[src/rtl/traffic_safety_monitor_if.sv]
// traffic_safety_monitor_if: light-code inputs, fault clear and checked lamp
// outputs between the light controller (master) and the safety monitor (slave).
interface traffic_safety_monitor_if;
  logic [2:0] north_in, west_in, south_in, east_in;
  logic       clr_fault;
  logic [2:0] north_out, west_out, south_out, east_out;
  logic       fault;
  logic [2:0] fault_code;
  logic [1:0] fault_dir;
  logic [7:0] fault_count;

  modport master (
    output north_in, west_in, south_in, east_in, clr_fault,
    input  north_out, west_out, south_out, east_out,
    input  fault, fault_code, fault_dir, fault_count
  );

  modport slave (
    input  north_in, west_in, south_in, east_in, clr_fault,
    output north_out, west_out, south_out, east_out,
    output fault, fault_code, fault_dir, fault_count
  );
endinterface

[src/rtl/traffic_safety_monitor.sv]
// traffic_safety_monitor: conflict / sequence / dwell checker in front of the
// lamp drivers. Passes legal samples through with one cycle of latency and
// forces all lamps RED on a latched fault until cleared and re-armed.
// Optional stuck-input watchdog: define SAFETY_WDOG_EN.
// Direction index: N=0, W=1, S=2, E=3.

// Per-direction code classification against the previous sample.
module tsm_lane (
  input  logic [2:0] cur_i,
  input  logic [2:0] prev_i,
  output logic       illegal_o,
  output logic       nonred_o,
  output logic       chg_o,
  output logic       r2g_o,
  output logic       g2y_o,
  output logic       y2r_o,
  output logic       bad_seq_o
);
  localparam logic [2:0] GRN = 3'b001, YEL = 3'b010, RED = 3'b100;

  assign illegal_o = !(cur_i == GRN || cur_i == YEL || cur_i == RED);
  assign nonred_o  = (cur_i != RED);
  assign chg_o     = (cur_i != prev_i);
  assign r2g_o     = (prev_i == RED) && (cur_i == GRN);
  assign g2y_o     = (prev_i == GRN) && (cur_i == YEL);
  assign y2r_o     = (prev_i == YEL) && (cur_i == RED);
  assign bad_seq_o = chg_o && !(r2g_o || g2y_o || y2r_o);
endmodule

module traffic_safety_monitor #(
  parameter int GREEN_MIN   = 16,
  parameter int YELLOW_MIN  = 4,
  parameter int WDOG_CYCLES = 64
) (
  input  logic                       clk,
  input  logic                       rst_n,
  traffic_safety_monitor_if.slave    bus
);
  localparam int NUM_LANES = 4;
  localparam logic [2:0] RED = 3'b100;
  localparam logic [NUM_LANES-1:0][2:0] ALL_RED = {NUM_LANES{RED}};
  localparam logic [7:0] GMIN = 8'(GREEN_MIN);
  localparam logic [7:0] YMIN = 8'(YELLOW_MIN);

  typedef enum logic [1:0] {ARMING, RUN, FAULT} state_e;

  state_e                    state_q, state_d;
  logic [NUM_LANES-1:0][2:0] cur, prev_q, out_q, out_d;
  logic [7:0]                dwell_q, dwell_d, cnt_q, cnt_d;
  logic                      fault_q, fault_d;
  logic [2:0]                code_q, code_d, chk_code;
  logic [1:0]                dir_q, dir_d, chk_dir;
  logic [NUM_LANES-1:0]      illegal, nonred, chg, r2g, g2y, y2r, bad_seq;
  logic [NUM_LANES-1:0]      short_g, short_y;
  logic                      conflict, stuck;

  function automatic logic [1:0] low_idx(input logic [NUM_LANES-1:0] v);
    logic [1:0] idx;
    idx = '0;
    for (int i = NUM_LANES - 1; i >= 0; i--) if (v[i]) idx = 2'(i);
    return idx;
  endfunction

  function automatic logic multi(input logic [NUM_LANES-1:0] v);
    return (v & (v - 1'b1)) != '0;
  endfunction

  assign cur = {bus.east_in, bus.south_in, bus.west_in, bus.north_in};

  for (genvar i = 0; i < NUM_LANES; i++) begin : g_lane
    tsm_lane u_lane (
      .cur_i(cur[i]), .prev_i(prev_q[i]),
      .illegal_o(illegal[i]), .nonred_o(nonred[i]), .chg_o(chg[i]),
      .r2g_o(r2g[i]), .g2y_o(g2y[i]), .y2r_o(y2r[i]), .bad_seq_o(bad_seq[i])
    );
  end

  assign conflict = multi(nonred);
  // dwell_q counts the samples of the code that is just being left
  assign short_g  = g2y & {NUM_LANES{dwell_q < GMIN}};
  assign short_y  = y2r & {NUM_LANES{dwell_q < YMIN}};

`ifdef SAFETY_WDOG_EN
  localparam int WDW = $clog2(WDOG_CYCLES + 1);
  logic [WDW-1:0] wd_q, wd_d;

  // fires on the WDOG_CYCLES-th consecutive unchanged sample in RUN
  assign stuck = (state_q == RUN) && !(|chg) && (wd_q == WDW'(WDOG_CYCLES - 1));

  // unchanged-sample counter, only live in RUN
  always_comb wd_d = (state_q == RUN && !(|chg)) ? wd_q + 1'b1 : '0;

  // watchdog counter register
  always_ff @(posedge clk or negedge rst_n)
    if (!rst_n) wd_q <= '0;
    else        wd_q <= wd_d;
`else
  // watchdog not built; the term below is constant zero
  assign stuck = 1'b0 & (WDOG_CYCLES != 0);
`endif

  // prioritised check result: lowest code wins, lowest direction within it
  always_comb begin
    chk_code = 3'd0;
    chk_dir  = 2'd0;
    if (|illegal) begin
      chk_code = 3'd1; chk_dir = low_idx(illegal);
    end else if (conflict) begin
      chk_code = 3'd2; chk_dir = low_idx(nonred);
    end else if (state_q == RUN) begin
      if (|bad_seq)      begin chk_code = 3'd3; chk_dir = low_idx(bad_seq); end
      else if (|short_g) begin chk_code = 3'd4; chk_dir = low_idx(short_g); end
      else if (|short_y) begin chk_code = 3'd5; chk_dir = low_idx(short_y); end
      else if (stuck)    begin chk_code = 3'd6; chk_dir = low_idx(nonred);  end
    end
  end

  // next state, lamp drive and fault bookkeeping
  always_comb begin
    state_d = state_q;
    out_d   = out_q;
    dwell_d = dwell_q;
    fault_d = fault_q;
    code_d  = code_q;
    dir_d   = dir_q;
    cnt_d   = cnt_q;
    case (state_q)
      ARMING: begin
        out_d   = ALL_RED;
        dwell_d = '0;
        if (chk_code == 3'd0 && |r2g && !multi(r2g)) begin
          state_d = RUN;
          out_d   = cur;
          dwell_d = 8'd1;
        end
      end
      RUN: begin
        out_d   = cur;
        dwell_d = (|chg) ? 8'd1 : ((dwell_q == 8'hFF) ? dwell_q : dwell_q + 8'd1);
      end
      default: begin
        out_d   = ALL_RED;
        dwell_d = '0;
        // outside RUN chk_code only reflects illegal / conflict
        if (bus.clr_fault && chk_code == 3'd0) begin
          state_d = ARMING;
          fault_d = 1'b0;
          code_d  = 3'd0;
          dir_d   = 2'd0;
        end
      end
    endcase
    if (state_q != FAULT && chk_code != 3'd0) begin
      state_d = FAULT;
      out_d   = ALL_RED;
      dwell_d = '0;
      fault_d = 1'b1;
      code_d  = chk_code;
      dir_d   = chk_dir;
      if (cnt_q != 8'hFF) cnt_d = cnt_q + 8'd1;
    end
  end

  // state and output registers; prev tracks the inputs in every state
  always_ff @(posedge clk or negedge rst_n) begin
    if (!rst_n) begin
      state_q <= ARMING;
      prev_q  <= ALL_RED;
      out_q   <= ALL_RED;
      dwell_q <= '0;
      fault_q <= 1'b0;
      code_q  <= 3'd0;
      dir_q   <= 2'd0;
      cnt_q   <= '0;
    end else begin
      state_q <= state_d;
      prev_q  <= cur;
      out_q   <= out_d;
      dwell_q <= dwell_d;
      fault_q <= fault_d;
      code_q  <= code_d;
      dir_q   <= dir_d;
      cnt_q   <= cnt_d;
    end
  end

  assign bus.north_out   = out_q[0];
  assign bus.west_out    = out_q[1];
  assign bus.south_out   = out_q[2];
  assign bus.east_out    = out_q[3];
  assign bus.fault       = fault_q;
  assign bus.fault_code  = code_q;
  assign bus.fault_dir   = dir_q;
  assign bus.fault_count = cnt_q;
endmodule

[src/flat_wrapper.sv]
// flat-port wrapper written by rule: the top's interface ports become plain ports
module traffic_safety_monitor_flat 
#(
  parameter int GREEN_MIN   = 16,
  parameter int YELLOW_MIN  = 4,
  parameter int WDOG_CYCLES = 64
)
  (clk, rst_n, bus_north_in, bus_west_in, bus_south_in, bus_east_in, bus_clr_fault, bus_north_out, bus_west_out, bus_south_out, bus_east_out, bus_fault, bus_fault_code, bus_fault_dir, bus_fault_count);
  traffic_safety_monitor_if bus_i ();
  input  logic clk;
  input  logic rst_n;
  input wire logic [$bits(bus_i.north_in)-1:0] bus_north_in;
  input wire logic [$bits(bus_i.west_in)-1:0] bus_west_in;
  input wire logic [$bits(bus_i.south_in)-1:0] bus_south_in;
  input wire logic [$bits(bus_i.east_in)-1:0] bus_east_in;
  input wire logic [$bits(bus_i.clr_fault)-1:0] bus_clr_fault;
  output wire logic [$bits(bus_i.north_out)-1:0] bus_north_out;
  output wire logic [$bits(bus_i.west_out)-1:0] bus_west_out;
  output wire logic [$bits(bus_i.south_out)-1:0] bus_south_out;
  output wire logic [$bits(bus_i.east_out)-1:0] bus_east_out;
  output wire logic [$bits(bus_i.fault)-1:0] bus_fault;
  output wire logic [$bits(bus_i.fault_code)-1:0] bus_fault_code;
  output wire logic [$bits(bus_i.fault_dir)-1:0] bus_fault_dir;
  output wire logic [$bits(bus_i.fault_count)-1:0] bus_fault_count;
  assign bus_i.north_in = bus_north_in;
  assign bus_i.west_in = bus_west_in;
  assign bus_i.south_in = bus_south_in;
  assign bus_i.east_in = bus_east_in;
  assign bus_i.clr_fault = bus_clr_fault;
  assign bus_north_out = bus_i.north_out;
  assign bus_west_out = bus_i.west_out;
  assign bus_south_out = bus_i.south_out;
  assign bus_east_out = bus_i.east_out;
  assign bus_fault = bus_i.fault;
  assign bus_fault_code = bus_i.fault_code;
  assign bus_fault_dir = bus_i.fault_dir;
  assign bus_fault_count = bus_i.fault_count;
  traffic_safety_monitor #(.GREEN_MIN(GREEN_MIN), .YELLOW_MIN(YELLOW_MIN), .WDOG_CYCLES(WDOG_CYCLES)) u_core (.clk(clk), .rst_n(rst_n), .bus(bus_i));
endmodule
[config.mk]
export PLATFORM = ihp-sg13g2
export DESIGN_NAME = traffic_safety_monitor_flat
export DESIGN_NICKNAME = d
export VERILOG_FILES = /design/src/rtl/traffic_safety_monitor_if.sv /design/src/rtl/traffic_safety_monitor.sv /design/src/flat_wrapper.sv
export SDC_FILE = /design/constraint.sdc
export NUM_CORES = 1
export LEC_CHECK = 0
export BUFFER_PORTS_ARGS = -buffer_cell sg13g2_buf_1
export CORE_UTILIZATION = 40
export CTS_CLUSTER_DIAMETER = 150
export DETAILED_ROUTE_END_ITERATION = 10
export GPL_TIMING_DRIVEN = 1
export HOLD_SLACK_MARGIN = 0.12
export PLACE_DENSITY = 0.63
export SLEW_MARGIN = 40
export SYNTH_ARGS = -nofsm -noshare
export SYNTH_HDL_FRONTEND = slang
export SYNTH_HIERARCHICAL = 1
export SYNTH_SLANG_ARGS = --single-unit
export TNS_END_PERCENT = 5
[constraint.sdc]
create_clock -name clk -period 3 [get_ports clk]
set_clock_uncertainty 0.1 [all_clocks]
set_input_delay 0.45 -clock clk [delete_from_list [all_inputs] [get_ports clk]]
set_output_delay 0.45 -clock clk [all_outputs]
set_load 0.005 [all_outputs]
[ihp-sg13g2_excerpts/config.mk]
# Excerpt of ihp-sg13g2/config.mk
# A value set with ?= is a default, which the design's own settings replace.
export DONT_USE_CELLS += \
sg13g2_lgcp_1 \
sg13g2_sighold \
sg13g2_slgcp_1 \
sg13g2_dfrbp_2
export IO_PLACER_V ?= Metal2
export IO_PLACER_H ?= Metal3
export CORE_MARGIN ?= 17.5
export PLACE_DENSITY ?= 0.65
export MIN_ROUTING_LAYER    ?= Metal2
export MAX_ROUTING_LAYER    ?= Metal5
[ihp-sg13g2_excerpts/tech.lef]
# Excerpt of ihp-sg13g2/lef/sg13g2_tech.lef
LAYER Metal2
  TYPE ROUTING ;
  DIRECTION VERTICAL ;
  PITCH 0.48 ;
  WIDTH 0.20 ;
END Metal2
LAYER Metal3
  TYPE ROUTING ;
  DIRECTION HORIZONTAL ;
  PITCH 0.42 ;
  WIDTH 0.20 ;
END Metal3
LAYER Metal4
  TYPE ROUTING ;
  DIRECTION VERTICAL ;
  PITCH 0.48 ;
  WIDTH 0.20 ;
END Metal4
LAYER Metal5
  TYPE ROUTING ;
  DIRECTION HORIZONTAL ;
  PITCH 0.42 ;
  WIDTH 0.20 ;
END Metal5
# Excerpt of ihp-sg13g2/lef/sg13g2_stdcell.lef
SITE CoreSite
  CLASS CORE ;
  SIZE 0.48 BY 3.78 ;
END CoreSite
[ihp-sg13g2_excerpts/setRC.tcl]
# Excerpt of ihp-sg13g2/setRC.tcl
# Resistance in kohm and capacitance in pF, per um of wire. Final timing uses extracted values instead.
set_layer_rc -layer Metal2 -resistance 2.53519E-03 -capacitance 1.69121E-04
set_layer_rc -layer Metal3 -resistance 1.54329E-03 -capacitance 1.82832E-04
set_layer_rc -layer Metal4 -resistance 6.31424E-04 -capacitance 1.66454E-04
set_layer_rc -layer Metal5 -resistance 6.84051E-04 -capacitance 8.57431E-05
set_wire_rc -signal -resistance 2.07259E-03 -capacitance 1.73072E-04
set_wire_rc -clock -resistance 2.48603E-03 -capacitance 1.44812E-04
[ihp-sg13g2_excerpts/cells.lib]
/* An excerpt, not the whole library; the values are those that the flow read. Cells: for some kinds
   of gate, the type with the most instances after synthesis of the first run. Some cells of the
   worst setup path after synthesis of the first run are included. Delay tables are given for some
   arcs of that path, cut to the rows and columns near its slews and loads. Where several tables fit
   an arc's edges, the slowest sets its delay; tables that set no delay on this path are left out.
   Everything else is left out. */
/* ihp-sg13g2/lib/sg13g2_stdcell_typ_1p20V_25C.lib */
library (sg13g2_stdcell_typ_1p20V_25C) {
  delay_model : table_lookup;
  capacitive_load_unit (1,pf);
  leakage_power_unit : "1pW";
  time_unit : "1ns";
  voltage_unit : "1V";
  input_threshold_pct_fall : 50;
  input_threshold_pct_rise : 50;
  nom_temperature : 25;
  nom_voltage : 1.2;
  output_threshold_pct_fall : 50;
  output_threshold_pct_rise : 50;
  slew_lower_threshold_pct_fall : 20;
  slew_lower_threshold_pct_rise : 20;
  slew_upper_threshold_pct_fall : 80;
  slew_upper_threshold_pct_rise : 80;
  operating_conditions (sg13g2_stdcell_typ_1p20V_25C) {
    process : 1;
    temperature : 25;
    voltage : 1.2;
  }
  lu_table_template (TIMING_DELAY_7x7ds1) {
    variable_1 : input_net_transition;
    variable_2 : total_output_net_capacitance;
  }
  cell (sg13g2_a21oi_1) {
    area : 9.072;
    pin (Y) {
      direction : "output";
      function : "!((A1*A2)+B1)";
      timing () {
        related_pin : "B1";
        timing_sense : negative_unate;
        timing_type : combinational;
        when : "(A1 * !A2)";
        cell_fall (TIMING_DELAY_7x7ds1) {
          index_1 ("0.0186, 0.0966");
          index_2 ("0.001, 0.0234");
          values ( \
            "0.0222611, 0.0743531", \
            "0.0440485, 0.120523" \
          );
        }
      }
    }
    pin (A1) {
      direction : "input";
      capacitance : 0.00301392;
    }
    pin (A2) {
      direction : "input";
      capacitance : 0.00304949;
    }
    pin (B1) {
      direction : "input";
      capacitance : 0.00287829;
    }
  }
  cell (sg13g2_and2_1) {
    area : 9.072;
    pin (X) {
      direction : "output";
      function : "(A*B)";
      timing () {
        related_pin : "A";
        timing_sense : positive_unate;
        timing_type : combinational;
        cell_rise (TIMING_DELAY_7x7ds1) {
          index_1 ("0.174, 0.3294");
          index_2 ("0.001, 0.0234, 0.039");
          values ( \
            "0.119611, 0.190195, 0.234048", \
            "0.149466, 0.222967, 0.266575" \
          );
        }
      }
    }
    pin (A) {
      direction : "input";
      capacitance : 0.00254256;
    }
    pin (B) {
      direction : "input";
      capacitance : 0.00253612;
    }
  }
  cell (sg13g2_dfrbpq_1) {
    area : 48.9888;
    cell_leakage_power : 510.516;
    pin (Q) {
      direction : "output";
      function : "IQ";
    }
    pin (CLK) {
      direction : "input";
      capacitance : 0.00276968;
    }
    pin (D) {
      direction : "input";
      capacitance : 0.00141962;
    }
    pin (RESET_B) {
      direction : "input";
      capacitance : 0.00508666;
    }
    ff (IQ,IQN) {
      clear : "RESET_B'";
      clocked_on : "CLK";
      next_state : "D";
    }
  }
  cell (sg13g2_mux2_1) {
    area : 18.144;
    pin (X) {
      direction : "output";
      function : "(!S*A0)+(S*A1)";
      timing () {
        related_pin : "S";
        timing_sense : negative_unate;
        timing_type : combinational;
        when : "(A0 * !A1)";
        cell_fall (TIMING_DELAY_7x7ds1) {
          index_1 ("0.0186, 0.0966");
          index_2 ("0.001, 0.0234, 0.039");
          values ( \
            "0.138607, 0.204684, 0.240811", \
            "0.171992, 0.237997, 0.274246" \
          );
        }
      }
    }
    pin (A0) {
      direction : "input";
      capacitance : 0.00278055;
    }
    pin (A1) {
      direction : "input";
      capacitance : 0.00288461;
    }
    pin (S) {
      direction : "input";
      capacitance : 0.00505031;
    }
  }
  cell (sg13g2_nand2_1) {
    area : 7.2576;
    pin (Y) {
      direction : "output";
      function : "!(A*B)";
      timing () {
        related_pin : "B";
        timing_sense : negative_unate;
        timing_type : combinational;
        cell_fall (TIMING_DELAY_7x7ds1) {
          index_1 ("0.0186, 0.0966, 0.174");
          index_2 ("0.001, 0.0234, 0.039");
          values ( \
            "0.0350609, 0.128175, 0.191859", \
            "0.0596944, 0.16506, 0.229528", \
            "0.0739712, 0.196359, 0.264002" \
          );
        }
      }
    }
    pin (A) {
      direction : "input";
      capacitance : 0.00288593;
    }
    pin (B) {
      direction : "input";
      capacitance : 0.00297812;
    }
  }
  cell (sg13g2_nor2_1) {
    area : 7.2576;
    cell_leakage_power : 82.9235;
    pin (Y) {
      direction : "output";
      function : "!(A+B)";
      timing () {
        related_pin : "A";
        timing_sense : negative_unate;
        timing_type : combinational;
        cell_rise (TIMING_DELAY_7x7ds1) {
          index_1 ("0.0186, 0.0966");
          index_2 ("0.001, 0.0234");
          values ( \
            "0.0419479, 0.172917", \
            "0.0656106, 0.20404" \
          );
        }
      }
    }
    pin (A) {
      direction : "input";
      capacitance : 0.00304068;
    }
    pin (B) {
      direction : "input";
      capacitance : 0.00291906;
    }
  }
  cell (sg13g2_o21ai_1) {
    area : 9.072;
    cell_leakage_power : 126.64;
    pin (Y) {
      direction : "output";
      function : "!((A1+A2)*B1)";
      timing () {
        related_pin : "A1";
        timing_sense : negative_unate;
        timing_type : combinational;
        cell_rise (TIMING_DELAY_7x7ds1) {
          index_1 ("0.0966, 0.174, 0.3294");
          index_2 ("0.001, 0.0234");
          values ( \
            "0.0953483, 0.256032", \
            "0.113884, 0.283765", \
            "0.14018, 0.334521" \
          );
        }
      }
    }
    pin (A1) {
      direction : "input";
      capacitance : 0.00337155;
    }
    pin (A2) {
      direction : "input";
      capacitance : 0.0033406;
    }
    pin (B1) {
      direction : "input";
      capacitance : 0.00320963;
    }
  }
}
* Word-level counts from Yosys, hierarchy flattened
Index checks and enable logic that the tools add are counted.
** Word-level totals
- Flip-flop bits (word level) :: 48
- Bits of input ports :: 15
- Word-level logic and storage cells :: 178
** Operators by class
- $add $sub $neg :: 4
- Order comparisons :: 2
- Equality and inequality tests :: 40
- Mux-type cells :: 52
- Bitwise operators :: 4
- Reductions and logical operators :: 62
** Operators with widths (number)
- $mux 2 :: 31
- $mux 3 :: 9
- $eq 3x1->1 const B :: 8
- $eq 3x2->1 const B :: 8
- $eq 3x3->1 const B :: 8
- $mux 12 :: 2
- $mux 8 :: 3
- $pmux 12 s2 :: 1
- $reduce_or 4->1 :: 6
- $logic_and 1x1->1 :: 20
- $add 8x1->8 const B :: 2
- $and 4x4->4 :: 4
- $logic_or 1x1->1 :: 16
- $pmux 8 s2 :: 1
- $ne 3x3->1 :: 4
- $ne 3x3->1 const B :: 4
- $logic_not 1->1 :: 9
- $eq 8x8->1 const B :: 1
- $lt 8x3->1 const B :: 1
- $lt 8x5->1 const B :: 1
- $ne 8x8->1 const B :: 1
- $reduce_bool 4->1 :: 2
- $sub 4x1->4 const B :: 2
- $reduce_bool 3->1 :: 2
- 13 further kinds :: 18

* Longest topological paths before layout
Gate-level depths: netlist of the first run.
- Word-level depth :: 17
- Mapped depth :: 12

* Modules after synthesis
The synthesis of the first run kept the hierarchy.
** By module, submodules not included
- traffic_safety_monitor :: times used 1, cells each 231, area an instance 4111.2 µm², sequential area each 2351.5 µm²
- tsm_lane :: times used 4, cells each 22, area an instance 205.0 µm², sequential area each 0.0 µm²

* Worst setup path before layout of the first run
No wires, ideal clock.
- Path kind :: input to register
- From :: input bus_west_in[1]
- To :: register u_core.dir_q[1], in the netlist u_core/bus.fault_dir[1]
- Setup time :: 0.122 ns
- Arrival :: 1.641 ns
- Data required time :: 2.778 ns
- Path slack :: 1.138 ns
- Stages on the path :: 9
- Path through :: nor2_1 -> nand2_1 -> o21ai_1 -> a21oi_1 -> nor4_2 -> a21oi_1 -> o21ai_1 -> and2_1 -> mux2_1
** RTL lines
- from (decl) :: line flat_wrapper.sv:13 : input wire logic [$bits(bus_i.west_in)-1:0] bus_west_in;
- $ne 3x3->1 (*) :: line traffic_safety_monitor.sv:22 : assign nonred_o = (cur_i != RED);
- via u_core.nonred[1] :: line traffic_safety_monitor.sv:53 : logic [NUM_LANES-1:0] illegal, nonred, chg, r2g, g2y, y2r, bad_seq;
- $sub 4x1->4 :: line traffic_safety_monitor.sv:65 : return (v & (v - 1'b1)) != '0;
- $and 4x4->4 :: line traffic_safety_monitor.sv:65
- $reduce_bool 4->1 :: line traffic_safety_monitor.sv:65
- $mux 3 :: line traffic_safety_monitor.sv:108 : end else if (conflict) begin
- $mux 3 :: line traffic_safety_monitor.sv:106 : if (|illegal) begin
- $reduce_bool 3->1 / $logic_not 3->1 (equally long branches) :: line traffic_safety_monitor.sv:153, traffic_safety_monitor.sv:145
- $logic_and 1x1->1, on equally long branches :: line traffic_safety_monitor.sv:153, traffic_safety_monitor.sv:145
- $ne 2x1->1 (no line) / $reduce_bool 2->1 (equally long branches)
- $reduce_and 2->1 (no line)
- to (signal assigned) :: line traffic_safety_monitor.sv:182 : dir_q <= dir_d;
- to (decl) :: line traffic_safety_monitor.sv:52 : logic [1:0] dir_q, dir_d, chk_dir;
Mark *: on every way through the listed nets, which the timed path passes. The rest lies on a longest branch.
A chain may end at the register's enable or synchronous reset.

* The excerpt's cells in the synthesized netlist of the first run
** Cells by type
- dfrbpq_1 :: number 48, area of all instances 2351.5 µm²
- nor2_1 :: number 42, area of all instances 304.8 µm²
- o21ai_1 :: number 31, area of all instances 281.2 µm²
- nand2_1 :: number 24, area of all instances 174.2 µm²
- a21oi_1 :: number 21, area of all instances 190.5 µm²
- and2_1 :: number 18, area of all instances 163.3 µm²
- mux2_1 :: number 2, area of all instances 36.3 µm²
- other types (26) :: number 133, area of all instances 1429.6 µm²
- total :: number 319, area of all instances 4931.4 µm²

* Slew, load and delay along the worst setup path after synthesis of the first run
No wires, ideal clock.
** Start of the path
- Path kind :: input to register
- Input arrival :: 0.4500 ns
** Arc by arc
- nor2_1 :: pins A to Y, edge in and out fall to rise, input transition 0.0000 ns, load capacitance 0.0031 pF, arc delay 0.0484 ns
- nand2_1 :: pins B to Y, edge in and out rise to fall, input transition 0.0420 ns, load capacitance 0.0152 pF, arc delay 0.1036 ns
- o21ai_1 :: pins A1 to Y, edge in and out fall to rise, input transition 0.0970 ns, load capacitance 0.0030 pF, arc delay 0.1094 ns
- a21oi_1 :: pins B1 to Y, edge in and out rise to fall, input transition 0.0719 ns, load capacitance 0.0111 pF, arc delay 0.0680 ns
- nor4_2 :: pins A to Y, edge in and out fall to rise, input transition 0.0868 ns, load capacitance 0.0096 pF, arc delay 0.1853 ns
- a21oi_1 :: pins A1 to Y, edge in and out rise to fall, input transition 0.1490 ns, load capacitance 0.0145 pF, arc delay 0.1536 ns
- o21ai_1 :: pins A2 to Y, edge in and out fall to rise, input transition 0.1202 ns, load capacitance 0.0175 pF, arc delay 0.2183 ns
- and2_1 :: pins A to X, edge in and out rise to rise, input transition 0.2118 ns, load capacitance 0.0082 pF, arc delay 0.1497 ns
- mux2_1 :: pins S to X, edge in and out rise to fall, input transition 0.0522 ns, load capacitance 0.0014 pF, arc delay 0.1542 ns
** End of the path
- Arrival :: 1.6406 ns
- Data required time :: 2.7782 ns
- Path slack :: 1.1376 ns

==> results_dict.tcl, run 1 <==
set metrics [dict create \
    post-route-period-util 0.731 \
    hp-class "reg2reg" \
    synthTopCellsByArea "dfrbpq_1, nor2_1, o21ai_1" \
    drtPass1Iterations 4 \
    final_common_cell "dfrbpq_1" \
    first_iter_violations 146 \
    worstSetupPathType "in2reg" \
    critPathCaptureType "flop" \
    slew_viol_final 0 \
    synth_top_area_share 0.477 \
    setup-tns-final_ns 0 \
    power_frac_seq 0.732 \
    grt_pass1_wl_microns 14600 \
    final_cell_mix "dfrbpq_1, buf_1, nor2_1" \
    worstPathCellList "buf_1, xnor2_1, nand3_1, o21ai_1, a21oi_1, nor4_2, a21oi_1, or4_2, nor2b_2, buf_1, and2_1" \
    syn_area_sq_um 4930 \
    whs_ns 0.188 \
    ctsHtreeMaxLevel 3 \
    yosys.area.top_type "dfrbpq_1" \
    grt-busiest-layer "Metal2" \
    seq_area_sq_um 2350 \
    metal4_usage 0 \
    postCtsSetupBuffers 0 \
    start_util 0.407 \
    vias 2308 \
    cts.hold.buffers_added 0 \
    core.rowCount 29 \
    cts_made_buffers 9 \
    status "completed" \
    clkLatencyLatePin_ns 0.24 \
    max_cap_viol_count 0 \
    io_pins 41 \
    cts_resized 0 \
    cpMaxStageDelayCell "or4_2" \
    whs_path_depth 1 \
    drv_fanout 0 \
    cp_max_fo 8 \
    timing.rr.end "u_core/bus.west_out[1]$_DFF_PN0_" \
    post-route-util 0.445 \
    clockBufferDepth 2 \
    grt_start_max_net_pins 9 \
    p_per_area_nw_per_um2 220 \
    port_buffers 40 \
    viasPerCell 6.17 \
    use_metal2 0.164 \
    ant_nets 0 \
    ir_drop_mv 3.06 \
    wl_per_cell_microns 23.3 \
    r2r_setup_slack_ns 0.95 \
    cts_tree "done" \
    yosysWarnings 8 \
    clk_pin_slew_worst_paths_ns 0.04 \
    worstHoldStart "u_core/bus.fault_count[3]$_DFFE_PN0P_" \
    multiInputGateArea_sq_um 2410 \
    grt_pass1_vias 2311 \
    synthDistinctLibCells 33 \
    synth_fp_nets 334 \
    nFillCells 768 \
    grt-ovfl-total 0 \
    rsz0062_at_grt "false" \
    p_leak_uw 0.431 \
    slew_headroom 0.860 \
    final.min_clock_period_ns 2.19 \
    fmax_ghz 0.456 \
    drc 0 \
    place_hpwl_microns 6810 \
    syn_area_per_cell_sq_um 15.5 \
    r2r_cells 11 \
    metal3_usage 0.0863 \
    finalSetupViolCount 0 \
    grtUsageTotal 0.0602 \
    area_delta_synth_final_pct 9.09 \
    critPathMaxStageDelay_ns 0.29 \
    worst_pin_slew_ns 0.350 \
    core_area_sq_um 12100 \
    netSwitchingFraction 0.158 \
    antennaDiodeCount 0 \
    power_frac_comb 0.062 \
    nets 391 \
    cts_root_buf "buf_4" \
    drive_above_1_share 0.0535 \
    synth_flop_cell "dfrbpq_1" \
    start_kind "input pin" \
    p_total_uw 1180 \
    ys_ff_latch 48 \
    hold_viol_final 0 \
    grt_antenna_before_repair 0 \
    p_int_uw 996 \
    fp.dieArea_sq_um 21300 \
    gp_congestion 0.485 \
    ys_seq_area_frac 0.477 \
    hold_path_end "u_core/bus.fault_count[3]$_DFFE_PN0P_" \
    dieHeight_microns 146 \
    drt-total-wl_microns 8710 \
    nWellTaps 0 \
    netSwitchingPower_uw 187 \
    required_ns 3.02 \
    syn-instance-count 319 \
    r2r_start "u_core/prev_q[11]$_DFF_PN1_" \
    dieWidth_microns 146 \
    clock_sinks 48 \
    power_frac_clock 0.207 \
    arrival_ns 2.21 \
]
-- registers in the layout, indices dropped and copies added (netlist names) --
register and flops:
u_core/state_q 2, u_core/bus.fault_count 8, u_core/prev_q 12, u_core/bus.south_out 3, u_core/bus.fault_dir 2, u_core/bus.north_out 3, u_core/bus.fault_code 3, u_core/dwell_q 8
u_core/bus.fault 1, u_core/bus.east_out 3, u_core/bus.west_out 3
-- worst max-delay path: cells and delay by family --
| kind | cells | cell delay, ns |
|---|---|---|
| compound gates | 3 | 0.36 |
| xor+xnor | 1 | 0.13 |
| buf+inv | 2 | 0.33 |
| simple gates | 5 | 0.93 |
-- metrics by stage --
step	setup slack [ns]	cell area (sq um)	cells
5_1_grt	0.582	5380	374
6_report	0.808	5380	374
4_1_cts	0.788	5380	374
2_1_floorplan	1.14	4930	319
3_5_place_dp	0.543	5250	365
3_3_place_gp	0.613	5250	365
-- per-layer routing --
| metal | wire [microns] | vias to the layer above |
|---|---|---|
| Metal5 | 0 | - |
| Metal4 | 239 | 0 |
| Metal3 | 3620 | 46 |
| Metal2 | 4850 | 1020 |
| Metal1 | - | 1242 |
-- Yosys cell counts (all sizes together) (7+ instances only) --
master / number
xor2: 12
nor4: 9
dfrbpq: 48
nor2b: 7
nand2: 24
a21oi: 22
nand3: 18
and2: 18
xnor2: 13
nor2: 42
o21ai: 31
nor3: 14
inv: 25
-- final cells by class --
| cell class | count | area share |
|---|---|---|
| Multi-Input combinational cell | 244 | 0.448 |
| Sequential cell | 48 | 0.437 |
| Timing Repair Buffer | 48 | 0.0651 |
| Clock buffer | 9 | 0.0243 |
| Inverter | 25 | 0.0253 |
-- power groups by stage --
stage / combinational, uW / clock [uW] / sequential, uW
detailed placement: 73.8 / 0 / 876
floorplan: 40.1 / 0 / 876
CTS: 73.8 / 253 / 865
global route: 83.8 / 282 / 865
finish: 73.2 / 244 / 865
global placement: 71.6 / 0 / 876
-- cells by family after synthesis --
kind of cell | after synthesis | share of synthesized area
DFF | 48 | 0.477
muxes | 2 | 0.00736
buffers and inverters | 27 | 0.0342
xor gates and xnor gates | 25 | 0.0736
and+or+nand+nor | 155 | 0.288
AOI/OAI and AO/OA | 62 | 0.120
-- worst max path at each step --
stage	from	cells after the start	end	slack, ns
finish	bus_east_in[2]	11	u_core/bus.west_out[1]$_DFF_PN0_	0.81
CTS	bus_east_in[2]	11	u_core/bus.south_out[2]$_DFF_PN1_	0.79
global route	bus_east_in[2]	11	u_core/bus.north_out[2]$_DFF_PN1_	0.58
floorplan	bus_west_in[1]	9	u_core/bus.fault_dir[1]$_DFFE_PN0P_	1.14
global placement	bus_east_in[0]	11	u_core/bus.north_out[1]$_DFF_PN0_	0.61
detailed placement	bus_east_in[2]	11	u_core/bus.west_out[0]$_DFF_PN0_	0.54
No activity file was read; power rests on OpenSTA's default activity.
==> run 2, diff against run 1 <==
--- a/config.mk
+++ b/config.mk
@@ -5,13 +5,14 @@
 export SDC_FILE = /design/constraint.sdc
 export NUM_CORES = 1
 export LEC_CHECK = 0
+export ABC_AREA = 1
 export BUFFER_PORTS_ARGS = -buffer_cell sg13g2_buf_1
 export CORE_UTILIZATION = 40
 export CTS_CLUSTER_DIAMETER = 150
 export DETAILED_ROUTE_END_ITERATION = 10
 export GPL_TIMING_DRIVEN = 1
 export HOLD_SLACK_MARGIN = 0.12
-export PLACE_DENSITY = 0.63
+export PLACE_DENSITY = 0.62
 export SLEW_MARGIN = 40
 export SYNTH_ARGS = -nofsm -noshare
 export SYNTH_HDL_FRONTEND = slang
==> constraint.sdc (replaced) <==
create_clock -name clk -period 2.15 [get_ports clk]
set_clock_uncertainty 0.1 [all_clocks]
set_input_delay 0.3225 -clock clk [delete_from_list [all_inputs] [get_ports clk]]
set_output_delay 0.3225 -clock clk [all_outputs]
set_load 0.005 [all_outputs]
==> run 2 against run 1 <==
- global-route usage decreased by 0.23 points
- register-to-register slack worse by 0.66 ns
- wire length decreased by 0.47%
- sequential power grew 40%
- critical path type unchanged
- cell count grew 17%
- total power rose by 40%
- flip-flop and latch count stayed put
- via count grew 3.1%
- largest cell class unchanged
- design area rose by 5.8%
- highest routed layer unchanged
- synthesized cell count increased by 19%
==> results_dict.tcl, run 2 <==
set metrics [dict create \
    status "completed" \
    rsz0062_at_grt "false" \
    synth_fp_nets 395 \
    synth_flop_cell "dfrbpq_1" \
    worst_pin_slew_ns 0.409 \
    place_hpwl_microns 7000 \
    postCtsSetupBuffers 0 \
    cts_made_buffers 9 \
    regMostFlops "u_core/prev_q" \
    cts_tree "done" \
    cp_max_fo 7 \
    grt_pass1_vias 2502 \
    core.rowCount 29 \
    antennaDiodeCount 0 \
    synth.most_common_cell "nand2_1" \
    slew_headroom 0.837 \
    wl_per_cell_microns 19.8 \
    port_buffers 40 \
    synth_commonest_cells "nand2_1, inv_1, dfrbpq_1" \
    drt-total-wl_microns 8670 \
    required_ns 2.15 \
    syn-instance-count 380 \
    max_cap_viol_count 0 \
    p_per_area_nw_per_um2 290 \
    nFillCells 788 \
    io_pins 41 \
    cpMaxStageDelayCell "o21ai_1" \
    finalSetupViolCount 0 \
    dieWidth_microns 149 \
    grt_pass1_wl_microns 14700 \
    slew_viol_final 0 \
    cts_resized 0 \
    largest_register_ff_count 12 \
    drv_fanout 0 \
    clock_sinks 48 \
    ys_ff_latch 48 \
    first_iter_violations 120 \
    syn_area_sq_um 5220 \
    final_common_cell "nand2_1" \
    p_total_uw 1650 \
    worstPathCellList "buf_1, xnor2_1, nand3_1, nor2b_1, nor2_2, nand2_1, inv_1, nand2_1, nor2_2, nand2_2, nand2_2, nor2_2, nor2_2, o21ai_1, xnor2_1" \
    start_kind "input pin" \
    hold_viol_final 0 \
    nWellTaps 0 \
    cts_root_buf "buf_4" \
    critPathCaptureType "flop" \
    clockBufferDepth 2 \
    arrival_ns 1.89 \
    gp_congestion 0.474 \
    critPathMaxStageDelay_ns 0.24 \
    setup-tns-final_ns 0 \
    ant_nets 0 \
    drc 0 \
    grtUsageTotal 0.0579 \
    path_common_cell "nor2_2" \
    multiInputGateArea_sq_um 2410 \
    syn_area_per_cell_sq_um 13.7 \
    clk_pin_slew_worst_paths_ns 0.05 \
    clkLatencyLatePin_ns 0.23 \
    nets 455 \
    drtPass1Iterations 4 \
    core_area_sq_um 12500 \
    final_cell_mix "nand2_1, inv_1, buf_1" \
    fp.dieArea_sq_um 22300 \
    viasPerCell 5.43 \
    worstSetupStartpoint "bus_south_in[0]" \
    start_util 0.418 \
    worstSetupPathType "in2reg" \
    dieHeight_microns 149 \
    drive_above_1_share 0.151 \
    grt-ovfl-total 0 \
    synth_top_area_share 0.451 \
    grt_start_max_net_pins 9 \
    final.min_clock_period_ns 1.88 \
    post-route-period-util 0.876 \
    p_leak_uw 0.439 \
    grt_antenna_before_repair 0 \
    vias 2379 \
    ctsHtreeMaxLevel 3 \
    cts.hold.buffers_added 0 \
    ir_drop_mv 6.48 \
    yosysWarnings 8 \
    area_delta_synth_final_pct 9.04 \
    fmax_ghz 0.531 \
    ys_seq_area_frac 0.451 \
    seq_area_sq_um 2350 \
    worstHoldStart "bus_north_in[1]" \
    yosys.area.top_type "dfrbpq_1" \
    hp-class "in2reg" \
    r2r_start "u_core/prev_q[8]$_DFF_PN1_" \
    synthDistinctLibCells 25 \
    synthTopCellsByArea "dfrbpq_1, nand2_1, inv_1" \
]
-- run 2: changes by cell type in the layout (fill, tap and decap cells not counted), sizes merged, moves of 4 or more --
cell,change
a21oi,-12
a22oi,-4
and2,-17
inv,+51
nand2,+64
nand4,-4
nor2b,+15
nor3,+22
nor4,-9
o21ai,-22
xor2,-8
-- run 2: critical path, delay by kind of cell --
| family | cells | cell delay, ns |
|---|---|---|
| AND/OR/NAND/NOR | 10 | 0.85 |
| XOR/XNOR | 2 | 0.27 |
| AO/OA/AOI/OAI | 1 | 0.24 |
| buffers and inverters | 2 | 0.20 |
-- run 2: layout make-up --
| cell class | instances | area share |
|---|---|---|
| multi-input combinational | 255 | 0.424 |
| timing repair buffer | 50 | 0.0641 |
| sequential | 48 | 0.413 |
| inverter | 76 | 0.0753 |
| clock buffer | 9 | 0.0230 |
-- run 2: cells by family (layout without fill, tap and decap cells) --
logic type,after synthesis,in the layout,share of synthesized area
flops,48,48,0.451
simple gates,214,214,0.369
xor+xnor,20,20,0.0556
buf+inv,77,135,0.0866
compound gates,21,21,0.0379
-- run 2: layer usage --
| layer | global-route usage | up-vias | wire length (microns) |
|---|---|---|---|
| Metal1 | - | 1314 | - |
| Metal2 | 0.146 | 1043 | 4610 |
| Metal3 | 0.0921 | 22 | 3890 |
| Metal4 | 0 | 0 | 166 |
| Metal5 | 0 | - | 0 |
-- run 2: path summary, 6_finish.rpt --
path / to / slack, ns / cells past startpoint
hold reg to reg: u_core/bus.fault_code[1]$_DFFE_PN0P_ / 0.19 / 2
min in group asynchronous: u_core/dwell_q[7]$_DFFE_PN0P_ / 0.31 / 1
setup reg to reg: u_core/bus.fault_count[0]$_DFFE_PN0P_ / 0.29 / 15
hold / removal: u_core/prev_q[1]$_DFF_PN0_ / 0.15 / 1
max in group asynchronous: u_core/bus.east_out[0]$_DFF_PN0_ / 1.11 / 3
setup / recovery: u_core/bus.fault_count[0]$_DFFE_PN0P_ / 0.27 / 15
-- run 2: per-stage QoR --
stage | util | hold WS (ns) | setup slack [ns] | cell area, sq um | std cells
6_report | 0.456 | 0.153 | 0.267 | 5690 | 438
5_1_grt | 0.456 | 0.137 | 0.0987 | 5690 | 438
4_1_cts | 0.456 | 0.142 | 0.293 | 5690 | 438
3_5_place_dp | 0.446 | 0.181 | 0.0338 | 5560 | 429
3_3_place_gp | 0.446 | 0.176 | 0.0704 | 5560 | 429
2_1_floorplan | - | 0.173 | 0.508 | 5220 | 380
-- run 2: where the power goes --
| group | switching, uW | internal, uW |
|---|---|---|
| combinational | 60.8 | 39.6 |
| sequential | 6.55 | 1210 |
| clock | 185 | 154 |
